$ cat src/rtl/mem_access_scheduler.sv
// Data-memory port arbiter: pipeline loads/stores win the port; an idle
// port is used by a post-HALT dump engine that streams every word out.
//
// Ports:
//   i_clock, i_reset      clock, async active-high reset
//   i_halt, i_dump_start  dump request (honoured only while halted)
//   i_pipe_*              MEM-stage read/write request, address, data
//   i_mem_rdata           memory read data, one cycle after o_mem_re
//   o_mem_*               granted address, data and enables
//   i_tx_ready            debug transmitter accepts o_tx_data
//   o_tx_data/o_tx_valid  dumped word and its valid flag
//   o_dump_busy/o_dump_done  dump status, done is a one-cycle pulse
module mem_access_scheduler #(
  parameter int NB_DATA = 32,
  parameter int NB_ADDR = 7
) (
  input  logic               i_clock,
  input  logic               i_reset,
  input  logic               i_halt,
  input  logic               i_pipe_read,
  input  logic               i_pipe_write,
  input  logic [NB_ADDR-1:0] i_pipe_addr,
  input  logic [NB_DATA-1:0] i_pipe_wdata,
  input  logic               i_dump_start,
  input  logic               i_tx_ready,
  input  logic [NB_DATA-1:0] i_mem_rdata,
  output logic [NB_ADDR-1:0] o_mem_addr,
  output logic [NB_DATA-1:0] o_mem_wdata,
  output logic               o_mem_re,
  output logic               o_mem_we,
  output logic [NB_DATA-1:0] o_tx_data,
  output logic               o_tx_valid,
  output logic               o_dump_busy,
  output logic               o_dump_done
);

  localparam logic [2:0] S_IDLE  = 3'd0;
  localparam logic [2:0] S_ISSUE = 3'd1;
  localparam logic [2:0] S_WAIT  = 3'd2;
  localparam logic [2:0] S_SEND  = 3'd3;
  localparam logic [2:0] S_DONE  = 3'd4;

  logic [2:0]         state;
  logic [NB_ADDR-1:0] count;
  logic               pipe_req;

  assign pipe_req = i_pipe_read | i_pipe_write;

  // Port mux: the pipeline always wins; the dump only reads in ISSUE.
  always_comb begin
    o_mem_addr  = '0;
    o_mem_wdata = '0;
    o_mem_re    = 1'b0;
    o_mem_we    = 1'b0;
    if (pipe_req) begin
      o_mem_addr  = i_pipe_addr;
      o_mem_wdata = i_pipe_wdata;
      o_mem_re    = i_pipe_read;
      o_mem_we    = i_pipe_write;
    end else if (state == S_ISSUE) begin
      o_mem_addr = count;
      o_mem_re   = 1'b1;
    end
  end

  // Status flags decode straight from state so reset clears them at once.
  assign o_tx_valid  = (state == S_SEND);
  assign o_dump_busy = (state != S_IDLE);
  assign o_dump_done = (state == S_DONE);

  always_ff @(posedge i_clock or posedge i_reset) begin
    if (i_reset) begin
      state     <= S_IDLE;
      count     <= '0;
      o_tx_data <= '0;
    end else begin
      unique case (state)
        S_IDLE: begin
          if (i_dump_start && i_halt) begin
            state <= S_ISSUE;
            count <= '0;
          end
        end
        S_ISSUE: begin
          if (!pipe_req) state <= S_WAIT;
        end
        S_WAIT: begin
          o_tx_data <= i_mem_rdata;
          state     <= S_SEND;
        end
        S_SEND: begin
          if (i_tx_ready) begin
            // Terminal test before increment: the counter never wraps.
            if (count == {NB_ADDR{1'b1}}) begin
              state <= S_DONE;
            end else begin
              count <= count + 1'b1;
              state <= S_ISSUE;
            end
          end
        end
        S_DONE: state <= S_IDLE;
        default: state <= S_IDLE;
      endcase
    end
  end

endmodule
$ cat config.mk
export PLATFORM = asap7
export DESIGN_NAME = mem_access_scheduler
export DESIGN_NICKNAME = d
export VERILOG_FILES = /design/src/rtl/mem_access_scheduler.sv
export SDC_FILE = /design/constraint.sdc
export NUM_CORES = 1
export LEC_CHECK = 0
export BUFFER_PORTS_ARGS = -buffer_cell BUFx2_ASAP7_75t_R
export CAP_MARGIN = 20
export CELL_PAD_IN_SITES_DETAIL_PLACEMENT = 1
export CELL_PAD_IN_SITES_GLOBAL_PLACEMENT = 1
export CORE_MARGIN = 1.2
export CORE_UTILIZATION = 34
export CORNER = BC
export DETAILED_ROUTE_END_ITERATION = 16
export GPL_ROUTABILITY_DRIVEN = 0
export PLACE_DENSITY_LB_ADDON = 0.1
export SLEW_MARGIN = 30
export SYNTH_ARGS = -nofsm -noshare
export SYNTH_HDL_FRONTEND = slang
export SYNTH_SLANG_ARGS = --single-unit
$ cat constraint.sdc
# times in ps, capacitances in fF
create_clock -name i_clock -period 230 [get_ports i_clock]
set_input_delay 46 -clock i_clock [delete_from_list [all_inputs] [get_ports i_clock]]
set_output_delay 46 -clock i_clock [all_outputs]
set_load 0.5 [all_outputs]
; ---- After elaboration in Yosys (flattened, before gate mapping)
; Index checks and enable logic that the tools add are counted.
[word_totals]
register_bits = 42
input_bits = 78
output_inout_bits = 76
elab_cells = 35
[classes]
add_sub_neg = 1
n_eq_ne = 9
n_mux = 15
bitwise = 1
n_reduce_logical = 6
[ops]
columns = cell, n
row1 = two-way mux 7 bit, 5
row2 = two-way mux 32 bit, 1
row3 = case mux 7 bit (2 select lines), 1
row4 = two-way mux 3 bit, 4
row5 = case mux 3 bit (4 select lines), 1
row6 = "!= test 2 bit, second input constant", 4
row7 = "adder 7 x 1 -> 7 bit, second input constant", 1
row8 = "== test 7 bit, second input constant", 1
row9 = "== test 3 x 2 -> 1 bit, second input constant", 2
row10 = AND reduction 4 bit, 1
row11 = "== test 3 x 1 -> 1 bit, second input constant", 1
row12 = "== test 3 bit, second input constant", 1
row13 = zero test 3 bit, 1
row14 = two-way mux 1 bit, 3
row15 = AND reduction 3 bit, 1
row16 = nonzero test 3 bit, 1
row17 = nonzero test 2 bit, 1
row18 = logical AND 1 bit, 1
row19 = bitwise OR 1 bit, 1

; ---- Logic depth before layout (Yosys ltp)
[logic_depth]
depth_word = 4
ltp_mapped = 7
ltp_nobuf = 5

; ---- Least setup slack after synthesis
; OpenSTA, ideal clock, no wires.
[synth_path]
kind = register to output
start = register state[0]
end = output o_mem_addr[0]
arrival_ps = 129.9
required_time_ps = 184.0
setup_slack_ps = 54.1
path_stages_with_launch = 5
path_cell_list = DFFASRHQNx1 -> INVx1 -> AND3x1 -> AND2x2 -> AO22x1
[synth_between]
elab_chain_cells = 3
[synth_rtl]
columns = item, line
row1 = "start, declared", 43  ; logic [2:0] state;
row2 = "start signal, assigned", 73  ; state <= S_IDLE;
row3 = "start signal, assigned", 80  ; state <= S_ISSUE;
row4 = "start signal, assigned", 85  ; if (!pipe_req) state <= S_WAIT;
row5 = == test 3 x 1 -> 1 bit, 60  ; end else if (state == S_ISSUE) begin
row6 = two-way mux 7 bit, 60
row7 = two-way mux 7 bit, 55  ; if (pipe_req) begin
row8 = "end, declared", 27  ; output logic [NB_ADDR-1:0] o_mem_addr,
; Every way passes these cells.

; ---- Worst setup path in the final report
[layout_path]
start = register state[0]
end = output o_mem_addr[3]
; The elaborated chain is that of the path after synthesis.

==> PnR_summary.wiki <==
{| class="wikitable"
! Metric !! Value
|-
| Async S/R FF share, synth || 1.00
|-
| Count of state elements after synthesis || 42
|-
| Die X || 12.4 um
|-
| Tmin final || 218 ps
|-
| IR drop worst, VDD || roughly 8.9 mV
|-
| Fraction of final layout cells sized beyond drive strength 1 || 0.553
|-
| I/O pin count || 154
|-
| Number of optimization iterations in the first detailed-route pass || 3
|-
| Number of buffers created by CTS || 5
|-
| Total length of routed M4 wires || 103 um
|-
| Initial cell density of the core || 0.352
|-
| Slew at the pin with the worst max-slew slack || 92.1 ps
|-
| Worst slack at placement || 39.9 ps
|-
| Total number of vias || 2,969
|-
| H-Tree Level Count || 2
|-
| Clock Skew || 3.43 ps
|-
| Post-DP HPWL || 762 um
|-
| Vias per inst || between 5 and 6
|-
| Worst hold path depth || 2
|-
| Cell type of the slowest stage on the worst timing path || DFFASRHQNx1_ASAP7_75t_R
|-
| Chain of cells forming the critical path || INVx1, AND3x4, AND2x4, AO22x1, BUFx2
|-
| Signed area change from the synthesized netlist to the final layout || 47.3%
|-
| Endpoint of the worst register-to-register path || o_tx_data[29]
|-
| Fin. Hold Viols || 0
|-
| Pin count of the biggest net entering global routing || 43
|-
| CTS hold repair buffers || 0
|-
| Gate count after technology mapping || 254
|-
| Netlist cell types || 25
|-
| Worst slew margin relative to its limit || 0.712
|-
| Number of port buffers || 153
|-
| Setup slack of the critical path after layout || 11.6 ps
|-
| RSZ-0062 raised after global routing || false
|-
| Ys Warns || 1
|-
| Total standard cell area after synthesis || 34.0 um^2
|-
| Global-route wire length before repair || 1460 um
|-
| Nets@finish || 533
|-
| Endpoint kind of the worst setup timing path || output pin
|-
| Outcome || complete, no violations
|-
| Share of the yosys chip area belonging to registers || 0.468
|-
| DIE AREA || 154 um^2
|-
| Total routed wirelength || roughly 910 um
|-
| Diodes inserted || 0
|-
| Residual DRC count || 0
|-
| FF-to-FF setup slack || 33 ps
|-
| Primary flip-flop cell chosen by synthesis mapping || DFFASRHQNx1_ASAP7_75t_R
|-
| Root buffer cell || BUFx2_ASAP7_75t_R
|-
| M3 wire len || 408 um
|-
| Register-to-Register Path Depth || 6
|-
| Post-route clock period utilization || 0.950
|-
| Longest individual stage delay on the worst path || 47 ps
|-
| Number of global-route vias before repair || around 3,100
|-
| Worst-skew pair later-pin latency || 40 ps
|-
| Endpoints failing setup || 0
|-
| Bufs on Longest Clock Path || 2
|-
| Origin of the critical flop-to-flop path || state[2]
|-
| Total track usage || 0.0727
|-
| Placement row count || 36
|-
| Total Negative Setup Slacks || 0 ps
|-
| Number of max-cap violations || 0
|-
| Worst-path clk slew || slightly below 30 ps
|-
| Data arrival time of the critical path || 172 ps
|-
| First DRT Iteration DRCs || 40
|-
| Beginning of the worst hold path || i_mem_rdata[1]
|-
| Drt wl/cell || 1.72 um
|-
| Type of the worst setup path || register to output pin
|-
| Mean instance size in the synthesized netlist || 0.134 um^2
|-
| Achievable clock frequency || 4.58 GHz
|-
| Static leakage || 26.4 nW
|-
| Post-route M2 wirelength || 310 um
|-
| Overflow after GRT || 0
|-
| Total power density per cell area || 28,600 nW/um^2
|-
| Post-detailed-route count of antenna-violating nets || 0
|-
| Critical Path Start Type || register
|-
| Core Box Area || slightly below 100 um^2
|-
| Die span in y || 12.4 um
|-
| Clock tree from TritonCTS || built
|-
| Hold crit path type || input port to register
|-
| Top fanout value on the critical path || 8
|-
| Terminating pin of the worst hold path || o_tx_data[1]
|-
| Worst endpoint required time || 184 ps
|-
| Count of final max-slew check failures || 0
|-
| Sink Count || 42
|}
[metrics by stage]
step	util	hold WS [ps]	power, mW	std cells	cell area, um^2
3_3_place_gp	0.506	47.5	1.26	517	48.9
5_1_grt	0.518	13.5	1.50	528	50.1
3_5_place_dp	0.506	47.0	1.27	517	48.9
4_1_cts	0.517	15.6	1.44	528	49.9
6_report	0.518	16.7	1.43	528	50.1
2_1_floorplan	-	43.3	1.04	295	35.8
[logic make-up (layout without fill, tap and decap cells)]
group | count (synthesis) | after routing | share of synthesized area
other cells | 1 | 42 | 0.00129
simple gates | 89 | 89 | 0.231
buf+inv | 61 | 222 | 0.0991
compound gates | 61 | 61 | 0.200
flops | 42 | 42 | 0.468
[metal layers]
metal | share of wire | track usage | vias to the layer above
M1 | - | - | 1161
M2 | 0.34 | 0.145 | 1527
M3 | 0.45 | 0.139 | 194
M4 | 0.11 | 0.0372 | 87
M5 | 0.094 | 0.0389 | 0
M6 | 0 | 0 | 0
M7 | 0 | 0 | -
[cell usage after synthesis, types with 3 or more instances]
master                   instances  area share
BUFx2_ASAP7_75t_R                8       0.017
DFFASRHQNx1_ASAP7_75t_R         42        0.47
OR3x1_ASAP7_75t_R                3      0.0077
AO221x1_ASAP7_75t_R              4       0.017
BUFx6f_ASAP7_75t_R               4       0.017
NOR2x1_ASAP7_75t_R               4       0.010
AO22x1_ASAP7_75t_R               7       0.027
AND3x1_ASAP7_75t_R               5       0.013
OA211x2_ASAP7_75t_R              3       0.010
AO21x1_ASAP7_75t_R               7       0.018
OA21x2_ASAP7_75t_R              34        0.10
NAND2x1_ASAP7_75t_R             36       0.093
AND2x2_ASAP7_75t_R              35       0.090
INVx1_ASAP7_75t_R               47       0.060
[layout by cell type (no fill, tap or decap), drive strengths merged]
cell       instances
BUF              173
AO221              4
AO22               7
NAND2             36
OA21              34
AOI211             1
DFFASRHQN         42
OAI22              2
AND3               6
AND2              35
OA211              3
AO32               1
OR2                2
AO21               7
NOR2               4
OR3                3
AOI22              2
OR5                1
TIEHI             42
OR4                2
INV               49
[state kept, by name (all words and copies together) (netlist names)]
name	count
o_tx_data	32
state	3
count	7
[area by class of cell]
cell class | count | area [um^2]
fillers | 747 | 46.5
flip-flops and latches | 42 | 15.9
multi-input cells | 150 | 14.9
repair buffers | 166 | 12.5
inverters | 48 | 2.11
well taps | 72 | 2.10
tie cells | 42 | 1.84
clock buffers | 7 | 0.671
clock inverters | 1 | 0.102
[power breakdown]
group	switching [mW]	internal (mW)	total, mW	leakage [nW]
sequential	0.0861	0.440	0.526	4.98
combinational	0.313	0.430	0.743	20.9
clock	0.0943	0.0685	0.163	0.571
[worst max-delay path by stage]
stage	start	end	slack, ps	cells after the start
4_1_cts	state[0]	o_mem_addr[3]	2	5
6_report	state[0]	o_mem_addr[3]	12	5
3_3_place_gp	state[2]	o_tx_data[1]	43	5
3_5_place_dp	state[2]	o_tx_data[28]	40	5
5_1_grt	state[0]	o_mem_addr[3]	3	5
2_1_floorplan	state[0]	o_mem_addr[0]	54	4
[what timing repair did]
item | in CTS | in global routing
hold endpoints to repair | 0 | 0
pin swaps | 0 | 0
gates resized for setup | 1 | 2
setup endpoints to repair | 7 | 7
setup buffers | 3 | 0
[worst max-delay path: cells and delay by family, from the launching register on]
kind | cells | cell delay (ps)
buf+inv | 2 | 27
simple gates | 2 | 41
compound gates | 1 | 17
flops | 1 | 47
Power figures use the tool's default switching activity.
